==> config.mk <==
export PLATFORM = asap7
export DESIGN_NAME = vend_ctrl_flat
export DESIGN_NICKNAME = d
export VERILOG_FILES = /design/src/rtl/vend_pkg.sv /design/src/rtl/vend_ctrl_if.sv /design/src/rtl/vend_coin_decode.sv /design/src/rtl/vend_ctrl.sv /design/src/flat_wrapper.sv
export SDC_FILE = /design/constraint.sdc
export NUM_CORES = 1
export LEC_CHECK = 0
export BUFFER_PORTS_ARGS = -buffer_cell BUFx4_ASAP7_75t_R
export CORE_MARGIN = 1
export CORE_UTILIZATION = 45
export CORNER = WC
export DETAILED_ROUTE_END_ITERATION = 16
export PLACE_DENSITY = 0.64
export SYNTH_ARGS = -nofsm -noshare
export SYNTH_HDL_FRONTEND = slang
export SYNTH_SLANG_ARGS = --single-unit
==> constraint.sdc <==
# times in ps, capacitances in fF
create_clock -name sys_clk -period 620 [get_ports sys_clk]
set_input_delay 155 -clock sys_clk [delete_from_list [all_inputs] [get_ports sys_clk]]
set_output_delay 155 -clock sys_clk [all_outputs]
set_load 0.5 [all_outputs]
==> src/rtl/vend_pkg.sv <==
// Shared types and constants for the vending controller: FSM state encoding and coin codes.
package vend_pkg;

    typedef enum logic [1:0] {
        IDLE   = 2'd0,
        ACCUM  = 2'd1,
        VEND   = 2'd2,
        CHANGE = 2'd3
    } vend_state_e;

    localparam logic [1:0] COIN_C0      = 2'd0;
    localparam logic [1:0] COIN_C1      = 2'd1;
    localparam logic [1:0] COIN_C2      = 2'd2;
    localparam logic [1:0] COIN_INVALID = 2'd3;

    function automatic int max3(input int a, input int b, input int c);
        int m;
        m = (a > b) ? a : b;
        return (m > c) ? m : c;
    endfunction

endpackage

==> src/rtl/vend_ctrl_if.sv <==
// Coin-acceptor / dispenser / hopper signal bundle. slave = controller view, master = environment view.
interface vend_ctrl_if #(
    parameter int CREDIT_W = 6
);
    logic                coin_valid;
    logic [1:0]          coin_code;
    logic                coin_ready;
    logic                coin_reject;
    logic                cancel;
    logic                product;
    logic [CREDIT_W-1:0] credit;
    logic                change_valid;
    logic [CREDIT_W-1:0] change_amt;
    logic                change_ready;

    modport slave (
        input  coin_valid, coin_code, cancel, change_ready,
        output coin_ready, coin_reject, product, credit, change_valid, change_amt
    );

    modport master (
        output coin_valid, coin_code, cancel, change_ready,
        input  coin_ready, coin_reject, product, credit, change_valid, change_amt
    );
endinterface

==> src/rtl/vend_coin_decode.sv <==
// Combinational coin-code decoder: maps a 2-bit coin code to an accept flag and credit value.
module vend_coin_decode
    import vend_pkg::*;
#(
    parameter int CREDIT_W  = 6,
    parameter int COIN0_VAL = 5,
    parameter int COIN1_VAL = 10,
    parameter int COIN2_VAL = 20
) (
    input  logic [1:0]          i_code,
    output logic                o_valid,
    output logic [CREDIT_W-1:0] o_value
);

    always_comb begin
        o_valid = 1'b1;
        o_value = '0;
        case (i_code)
            COIN_C0: o_value = CREDIT_W'(COIN0_VAL);
            COIN_C1: o_value = CREDIT_W'(COIN1_VAL);
            COIN_C2: o_value = CREDIT_W'(COIN2_VAL);
            default: o_valid = 1'b0;
        endcase
    end

endmodule

==> src/rtl/vend_ctrl.sv <==
// Coin-operated vending controller: credit accumulation, vend pulse, change handshake, cancel refund.
// Optional ACCUM inactivity auto-refund enabled by defining VEND_TIMEOUT_EN.
module vend_ctrl
    import vend_pkg::*;
#(
    parameter int PRICE       = 20,
    parameter int COIN0_VAL   = 5,
    parameter int COIN1_VAL   = 10,
    parameter int COIN2_VAL   = 20,
    parameter int CREDIT_W    = 6,
    parameter int TIMEOUT_CYC = 1000
) (
    input  logic   sys_clk,
    input  logic   sys_rst_n,
    vend_ctrl_if.slave bus
);

    localparam int MAX_COIN = max3(COIN0_VAL, COIN1_VAL, COIN2_VAL);

    // Worst-case sum is (PRICE-1) + largest coin; it must fit without wrapping.
    if ((2 ** CREDIT_W) <= (PRICE - 1 + MAX_COIN)) begin : g_bad_width
        $error("vend_ctrl: CREDIT_W too narrow for PRICE and coin values");
    end
    if (TIMEOUT_CYC < 2) begin : g_bad_timeout
        $error("vend_ctrl: TIMEOUT_CYC must be at least 2");
    end

    vend_state_e         r_state, w_next;
    logic [CREDIT_W-1:0] r_credit, w_credit_nxt;
    logic [CREDIT_W-1:0] r_change_amt, w_change_nxt;
    logic                r_product, r_reject, r_change_valid;
    logic                w_reject_nxt, w_coin_acc, w_tmo_hit, w_coin_ready;
    logic                w_dec_valid;
    logic [CREDIT_W-1:0] w_dec_value, w_sum, w_excess;

    vend_coin_decode #(
        .CREDIT_W  (CREDIT_W),
        .COIN0_VAL (COIN0_VAL),
        .COIN1_VAL (COIN1_VAL),
        .COIN2_VAL (COIN2_VAL)
    ) u_dec (
        .i_code  (bus.coin_code),
        .o_valid (w_dec_valid),
        .o_value (w_dec_value)
    );

    assign w_sum        = r_credit + w_dec_value;
    assign w_excess     = r_credit - CREDIT_W'(PRICE);
    assign w_coin_ready = sys_rst_n & ((r_state == IDLE) | (r_state == ACCUM));

    always_comb begin
        w_next       = r_state;
        w_credit_nxt = r_credit;
        w_change_nxt = r_change_amt;
        w_reject_nxt = 1'b0;
        w_coin_acc   = 1'b0;
        case (r_state)
            IDLE, ACCUM: begin
                // Cancel outranks a simultaneous coin, which is handed back.
                if ((r_state == ACCUM) && bus.cancel) begin
                    w_next       = CHANGE;
                    w_change_nxt = r_credit;
                    w_credit_nxt = '0;
                    w_reject_nxt = bus.coin_valid;
                end else if (bus.coin_valid && w_dec_valid) begin
                    w_coin_acc   = 1'b1;
                    w_credit_nxt = w_sum;
                    w_next       = (w_sum >= CREDIT_W'(PRICE)) ? VEND : ACCUM;
                end else if (bus.coin_valid) begin
                    w_reject_nxt = 1'b1;
                end else if (w_tmo_hit) begin
                    w_next       = CHANGE;
                    w_change_nxt = r_credit;
                    w_credit_nxt = '0;
                end
            end
            VEND: begin
                w_change_nxt = w_excess;
                w_credit_nxt = '0;
                w_next       = (r_credit > CREDIT_W'(PRICE)) ? CHANGE : IDLE;
            end
            CHANGE: begin
                if (bus.change_ready) w_next = IDLE;
            end
            default: w_next = IDLE;
        endcase
    end

    always_ff @(posedge sys_clk or negedge sys_rst_n) begin
        if (!sys_rst_n) begin
            r_state        <= IDLE;
            r_credit       <= '0;
            r_change_amt   <= '0;
            r_product      <= 1'b0;
            r_reject       <= 1'b0;
            r_change_valid <= 1'b0;
        end else begin
            r_state        <= w_next;
            r_credit       <= w_credit_nxt;
            r_change_amt   <= w_change_nxt;
            r_product      <= (w_next == VEND);
            r_reject       <= w_reject_nxt;
            r_change_valid <= (w_next == CHANGE);
        end
    end

`ifdef VEND_TIMEOUT_EN
    localparam int TMO_W = $clog2(TIMEOUT_CYC);
    logic [TMO_W-1:0] r_tmo_cnt;

    assign w_tmo_hit = (r_state == ACCUM) && (r_tmo_cnt == TMO_W'(TIMEOUT_CYC - 1));

    always_ff @(posedge sys_clk or negedge sys_rst_n) begin
        if (!sys_rst_n) begin
            r_tmo_cnt <= '0;
        end else if ((w_next == ACCUM) && ((r_state != ACCUM) || w_coin_acc)) begin
            r_tmo_cnt <= '0;
        end else if (r_state == ACCUM) begin
            r_tmo_cnt <= r_tmo_cnt + TMO_W'(1);
        end
    end
`else
    assign w_tmo_hit = 1'b0;
`endif

    assign bus.coin_ready   = w_coin_ready;
    assign bus.coin_reject  = r_reject;
    assign bus.product      = r_product;
    assign bus.credit       = r_credit;
    assign bus.change_valid = r_change_valid;
    assign bus.change_amt   = r_change_amt;

endmodule

==> src/flat_wrapper.sv <==
// flat-port wrapper written by rule: the top's interface ports become plain ports
module vend_ctrl_flat import vend_pkg::*;
#(
    parameter int PRICE       = 20,
    parameter int COIN0_VAL   = 5,
    parameter int COIN1_VAL   = 10,
    parameter int COIN2_VAL   = 20,
    parameter int CREDIT_W    = 6,
    parameter int TIMEOUT_CYC = 1000
)
  (sys_clk, sys_rst_n, bus_coin_valid, bus_coin_code, bus_cancel, bus_change_ready, bus_coin_ready, bus_coin_reject, bus_product, bus_credit, bus_change_valid, bus_change_amt);
  vend_ctrl_if #(.CREDIT_W(CREDIT_W)) bus_i ();
  input  logic sys_clk;
  input  logic sys_rst_n;
  input wire logic [$bits(bus_i.coin_valid)-1:0] bus_coin_valid;
  input wire logic [$bits(bus_i.coin_code)-1:0] bus_coin_code;
  input wire logic [$bits(bus_i.cancel)-1:0] bus_cancel;
  input wire logic [$bits(bus_i.change_ready)-1:0] bus_change_ready;
  output wire logic [$bits(bus_i.coin_ready)-1:0] bus_coin_ready;
  output wire logic [$bits(bus_i.coin_reject)-1:0] bus_coin_reject;
  output wire logic [$bits(bus_i.product)-1:0] bus_product;
  output wire logic [$bits(bus_i.credit)-1:0] bus_credit;
  output wire logic [$bits(bus_i.change_valid)-1:0] bus_change_valid;
  output wire logic [$bits(bus_i.change_amt)-1:0] bus_change_amt;
  assign bus_i.coin_valid = bus_coin_valid;
  assign bus_i.coin_code = bus_coin_code;
  assign bus_i.cancel = bus_cancel;
  assign bus_i.change_ready = bus_change_ready;
  assign bus_coin_ready = bus_i.coin_ready;
  assign bus_coin_reject = bus_i.coin_reject;
  assign bus_product = bus_i.product;
  assign bus_credit = bus_i.credit;
  assign bus_change_valid = bus_i.change_valid;
  assign bus_change_amt = bus_i.change_amt;
  vend_ctrl #(.PRICE(PRICE), .COIN0_VAL(COIN0_VAL), .COIN1_VAL(COIN1_VAL), .COIN2_VAL(COIN2_VAL), .CREDIT_W(CREDIT_W), .TIMEOUT_CYC(TIMEOUT_CYC)) u_core (.sys_clk(sys_clk), .sys_rst_n(sys_rst_n), .bus(bus_i));
endmodule
==> results of run 1 <==
## cell type report
cell class / count / share of cell area
Multi-Input combinational cell: 97 / 0.457
Sequential cell: 17 / 0.286
Timing Repair Buffer: 24 / 0.106
Inverter: 22 / 0.0453
Tap cell: 46 / 0.0595
Clock buffer: 4 / 0.0129
Tie cell: 17 / 0.0330
## path summary, 6_finish.rpt
check / from / end / cells past startpoint
min in group sys_clk: u_core.bus.change_amt[5]$_DFFE_PN0P_ / u_core.bus.change_amt[5]$_DFFE_PN0P_ / 2
max in group asynchronous: sys_rst_n / u_core.bus.product$_DFF_PN0_ / 1
max: u_core.bus.credit[3]$_DFFE_PN0P_ / bus_credit[3] / 3
min reg2reg: u_core.bus.change_amt[5]$_DFFE_PN0P_ / u_core.bus.change_amt[5]$_DFFE_PN0P_ / 2
max reg2reg: u_core.bus.credit[2]$_DFFE_PN0P_ / u_core.r_state[1]$_DFF_PN0_ / 6
min: sys_rst_n / u_core.bus.change_amt[5]$_DFFE_PN0P_ / 1
## kinds of logic (layout without fill, tap and decap cells)
family	after synthesis	count (layout)	share of synthesized area
and+or+nand+nor	49	49	0.238
AOI/OAI and AO/OA	41	41	0.241
buffers and inverters	34	50	0.121
DFF	17	17	0.338
xor gates and xnor gates	7	7	0.0596
other	1	17	0.00229
## worst max-delay path: stages, from the launching register on
cell and delay (ps):
DFFASRHQNx1 124, BUFx2 63, INVx2 29, BUFx4 41
## metal layers
layer	vias to the layer above	GRT usage
M1	536	-
M2	737	0.143
M3	66	0.134
M4	11	0.0137
M5	2	0.0281
M6	0	0
M7	-	0
## cells in the mapped netlist (4+ instances only)
cell type,number
INVx2,4
OA211x2,4
INVx1,18
XNOR2x2,6
DFFASRHQNx1,17
BUFx6f,5
NOR2x1,6
AND3x1,8
BUFx2,4
OAI21x1,5
AO21x1,18
AND2x2,10
NAND2x1,8
OA21x2,7
OR3x1,8
## registers in the layout, summed over array words and instances (netlist names)
| register | count |
|---|---|
| u_core.bus.change_amt | 6 |
| u_core.bus.credit | 6 |
| u_core.r_state | 2 |
| u_core.bus.change_valid | 1 |
| u_core.bus.coin_reject | 1 |
| u_core.bus.product | 1 |
## power groups by stage
stage          clock (mW)  sequential (mW)  combinational, mW
2_1_floorplan           0           0.0492             0.0969
3_3_place_gp            0           0.0555              0.108
3_5_place_dp            0           0.0556              0.110
4_1_cts            0.0129           0.0549              0.110
5_1_grt            0.0137           0.0562              0.115
6_report           0.0128           0.0548              0.109
==> impl_metrics.py, run 1 <==
metrics = {
    "cts": {
        "cts_made_buffers": 3,
        "cts_resized": 0,
        "clockBufferDepth": 2,
        "cts_tree": "built",
        "cts_sinks": 17,
        "h-tree-depth": 1,
        "clock_latency_ps": 65,
        "cts_hold_buffers": 0,
        "clk_pin_slew_ps": 45,
        "cts-root-buf": "BUFx2",
        "postCtsSetupBuffers": 0,
    },
    "critical_path": {
        "crit_type": "flip-flop to output port",
        "startpoint_type": "flip-flop",
        "rrSetupSlack_ps": 157,
        "endpoint_kind": "output port",
        "critPathArrivalTime_ps": 322,
        "critical_path_required_ps": 465,
        "worstPathMaxFanout": 8,
    },
    "min_path": {
        "hold_class": "input pin to async pin",
    },
    "placement": {
        "place_ws_ps": 95.4,
        "place_congestion": 0.496,
        "placed_cells": 223,
        "dp_hpwl_um": 287,
        "placed_area_um2": 22.2,
        "io_buffers": 22,
    },
    "floorplanning": {
        "io_pins": 23,
        "die_area_um2": 72.5,
        "initial_core_util": 0.474,
        "die_w_um": 8.51,
        "dieHeight_um": 8.51,
        "coreArea_um2": 40.2,
        "rows": 23,
    },
    "power_and_ir_drop": {
        "finalPower_mw": 0.177,
        "pwr-share-clk": 0.072,
        "switching_share": 0.390,
        "max-vdd-ir-drop_mv": 2.13,
        "pwr-share-seq": 0.310,
        "p_leak_nw": 230,
        "p_int_mw": 0.108,
        "p_comb_frac": 0.617,
        "powerDensity_nw_per_um2": 7840,
        "switchingPower_mw": 0.0688,
    },
    "detailed_routing": {
        "routedLengthm2_um": 131,
        "wl_per_cell_um": 1.54,
        "drt-total-wl_um": 349,
        "dr.pass1.iters": 2,
        "ant_nets": 0,
        "drt_iter0_drc": 19,
        "drcViolationCount": 0,
        "vias": 1352,
        "via_per_inst": 5.96,
        "wl_m3_um": 177,
        "m4_length_um": 27,
    },
    "timing": {
        "drv_slew": 0,
        "setup_slack_ps": 143,
        "fmax_mhz": 2090,
        "slew_headroom": 0.610,
        "period_minus_slack_ps": 477,
        "rsz0062_at_grt": "false",
        "setup_viol": 0,
        "worst_pin_slew_ps": 125,
        "setup_tns_ps": 0,
        "hold_ws_ps": 89.7,
        "fin_skew_ps": 5.28,
        "finalHoldViolations": 0,
        "fin_crit_sh": 0.770,
    },
    "synthesis": {
        "synth_top_area_frac": 0.338,
        "syn_inst": 149,
        "yosysSeqAreaShare": 0.338,
        "synth_ff_type": "DFFASRHQNx1",
        "netlist-cell-type-count": 29,
        "yosys_register_bits": 17,
        "yosys.area.top_type": "DFFASRHQNx1",
        "syn_area_per_cell_um2": 0.128,
        "synth_area_um2": 19.1,
        "synth_area_leaders": "DFFASRHQNx1, AO21x1, XNOR2x2",
        "synthArstFlopShare": 1.00,
        "yosys_warnings": 1,
    },
    "cells_and_area": {
        "multi_input_area_um2": 10.3,
        "areaGrowthSynthToFinish_pct": 18.0,
        "num-nets-final": 189,
        "regArea_um2": 6.44,
        "final_common_cell": "BUFx4",
        "final_cell_mix": "BUFx4, INVx1, AO21x1",
        "post-route-cell-area_um2": 22.5,
        "layout-drive-gt1-share": 0.354,
        "final_core_util": 0.560,
        "n_antenna_cell": 0,
        "num-fill-cells": 243,
        "stdcell_count": 227,
    },
    "status": {
        "status": "finished clean",
    },
    "global_route": {
        "grt_max_degree": 19,
        "gr-total-overflow": 0,
        "grt_pass1_wl_um": 583,
        "grtUsageTotal": 0.0654,
        "grt_pass1_vias": 1262,
    },
    "flow_run": {
        "drv_cap": 0,
    },
}
(Power assumes the default switching activity.)
==> run 2, diff against run 1 <==
==> constraint.sdc (replaced) <==
# times in ps, capacitances in fF
create_clock -name sys_clk -period 470 [get_ports sys_clk]
set_input_delay 117.5 -clock sys_clk [delete_from_list [all_inputs] [get_ports sys_clk]]
set_output_delay 117.5 -clock sys_clk [all_outputs]
set_load 0.5 [all_outputs]
==> run 2 against run 1 <==
Sequential cell count is the same. Critical path type is now flip-flop to flip-flop. Largest power group unchanged. Power grew 39%. Setup slack lost 120 ps.
==> impl_metrics.py, run 2 (synthesis gave the netlist of run 1 again) <==
metrics = {
    "timing": {
        "rsz0062_at_grt": "false",
        "fin_skew_ps": 6.20,
        "finalHoldViolations": 0,
        "worst_pin_slew_ps": 115,
        "slew_headroom": 0.641,
        "setup_viol": 0,
        "hold_ws_ps": 49.8,
        "fmax_mhz": 2230,
        "period_minus_slack_ps": 449,
        "drv_slew": 0,
        "fin_crit_sh": 0.954,
        "setup_tns_ps": 0,
    },
    "critical_path": {
        "critical_path_required_ps": 511,
        "worstPathMaxFanout": 10,
        "critPathMaxStageDelay_ps": 136,
        "cpMostUsedCell": "AND3x1",
        "cp-startpoint": "u_core.bus.credit[2]$_DFFE_PN0P_",
        "ff2ff_path_depth": 6,
        "endpoint": "u_core.r_state[0]$_DFF_PN0_",
        "critPathArrivalTime_ps": 490,
        "startpoint_type": "flip-flop",
        "rrSetupSlack_ps": 21,
        "r2r_start": "u_core.bus.credit[2]$_DFFE_PN0P_",
        "r2r-end": "u_core.r_state[0]$_DFF_PN0_",
        "timing.critical_path.cells": "BUFx2 -> OR4x1 -> AND3x1 -> AOI211x1 -> AND3x1 -> AO221x1",
        "crit_type": "flip-flop to flip-flop",
        "endpoint_kind": "flip-flop",
        "worst_path_max_delay_cell": "DFFASRHQNx1",
    },
    "flow_run": {
        "drv_cap": 0,
    },
    "cts": {
        "cts_hold_buffers": 0,
        "cts_made_buffers": 3,
        "cts_resized": 0,
        "clock_latency_ps": 67,
        "clk_pin_slew_ps": 49,
        "postCtsSetupBuffers": 0,
        "clockBufferDepth": 2,
        "cts-root-buf": "BUFx2",
        "cts_sinks": 17,
        "h-tree-depth": 1,
        "cts_tree": "built",
    },
    "floorplanning": {
        "coreArea_um2": 40.2,
        "dieHeight_um": 8.51,
        "io_pins": 23,
        "initial_core_util": 0.474,
        "rows": 23,
        "die_area_um2": 72.5,
        "die_w_um": 8.51,
    },
    "power_and_ir_drop": {
        "switching_share": 0.379,
        "p_leak_nw": 244,
        "max-vdd-ir-drop_mv": 2.83,
        "pwr-share-clk": 0.094,
        "p_comb_frac": 0.630,
        "powerDensity_nw_per_um2": 10400,
        "pwr-share-seq": 0.276,
        "p_int_mw": 0.152,
        "switchingPower_mw": 0.0926,
    },
    "global_route": {
        "grt_pass1_wl_um": 581,
        "gr-total-overflow": 0,
        "grtUsageTotal": 0.0649,
        "grt_pass1_vias": 1297,
        "grt_max_degree": 19,
    },
    "detailed_routing": {
        "ant_nets": 0,
        "drcViolationCount": 0,
        "drt-total-wl_um": 347,
        "m4_length_um": 30,
        "dr.pass1.iters": 2,
        "wl_per_cell_um": 1.46,
        "drt_iter0_drc": 23,
        "via_per_inst": 5.87,
        "topRoutingLayerUsed": "M5",
        "wl_m3_um": 176,
        "vias": 1392,
        "routedLengthm2_um": 130,
    },
    "min_path": {
        "hold_class": "input pin to async pin",
    },
    "placement": {
        "place_congestion": 0.477,
        "dp_hpwl_um": 282,
        "io_buffers": 22,
    },
    "cells_and_area": {
        "multi_input_area_um2": 10.3,
        "regArea_um2": 6.44,
        "num-nets-final": 199,
        "layout-drive-gt1-share": 0.387,
        "n_antenna_cell": 0,
        "final_cell_mix": "BUFx4, INVx1, AO21x1",
        "areaGrowthSynthToFinish_pct": 22.7,
        "num-fill-cells": 252,
        "final_common_cell": "BUFx4",
    },
    "status": {
        "status": "finished clean",
    },
}
run 2: metal layers:
metal	global-route usage	vias to the layer above
M4	0.0149	12
M1	-	556
M5	0.0269	0
M3	0.138	72
M7	0	-
M6	0	0
M2	0.136	752
run 2: area by class of cell:
class                   instances  share of cell area
clock buffers                   4              0.0181
tie cells                      17              0.0318
flip-flops and latches         17               0.275
well taps                      46              0.0573
inverters                      22              0.0436
repair buffers                 34               0.134
multi-input cells              97               0.440
run 2: through the flow:
step | setup slack (ps) | cell area (um2) | instances | power [mW] | util
3_3_place_gp | 15.6 | 23.0 | 233 | 0.222 | 0.571
2_1_floorplan | 8.52 | 19.8 | 165 | 0.193 | -
5_1_grt | 11.0 | 23.4 | 237 | 0.256 | 0.582
4_1_cts | 20.6 | 23.4 | 237 | 0.246 | 0.582
3_5_place_dp | 11.5 | 23.0 | 233 | 0.223 | 0.571
6_report | 21.4 | 23.4 | 237 | 0.245 | 0.582
run 2: worst min path at each step:
stage	startpoint	endpoint	cells after the start	slack, ps
finish	sys_rst_n	u_core.bus.change_amt[4]$_DFFE_PN0P_	1	50
global route	sys_rst_n	u_core.bus.change_amt[5]$_DFFE_PN0P_	1	46
floorplan	sys_rst_n	u_core.bus.change_amt[0]$_DFFE_PN0P_	0	89
global placement	u_core.bus.change_amt[5]$_DFFE_PN0P_	u_core.bus.change_amt[5]$_DFFE_PN0P_	2	103
detailed placement	u_core.bus.change_amt[1]$_DFFE_PN0P_	u_core.bus.change_amt[1]$_DFFE_PN0P_	2	103
CTS	sys_rst_n	u_core.bus.change_amt[4]$_DFFE_PN0P_	1	48
run 2: worst max-delay path: cells and delay by family, from the launching register on:
family                 cells  cell delay (ps)
flip-flops                 1              136
AO/OA/AOI/OAI              2               70
AND/OR/NAND/NOR            3              145
buffers and inverters      1               70
run 2: power groups by stage:
stage,Combinational (mW),Clock [mW],Sequential [mW]
floorplan,0.128,0,0.0649
global placement,0.153,0,0.0686
detailed placement,0.155,0,0.0688
CTS,0.155,0.0236,0.0677
global route,0.162,0.0244,0.0687
finish,0.154,0.0231,0.0675
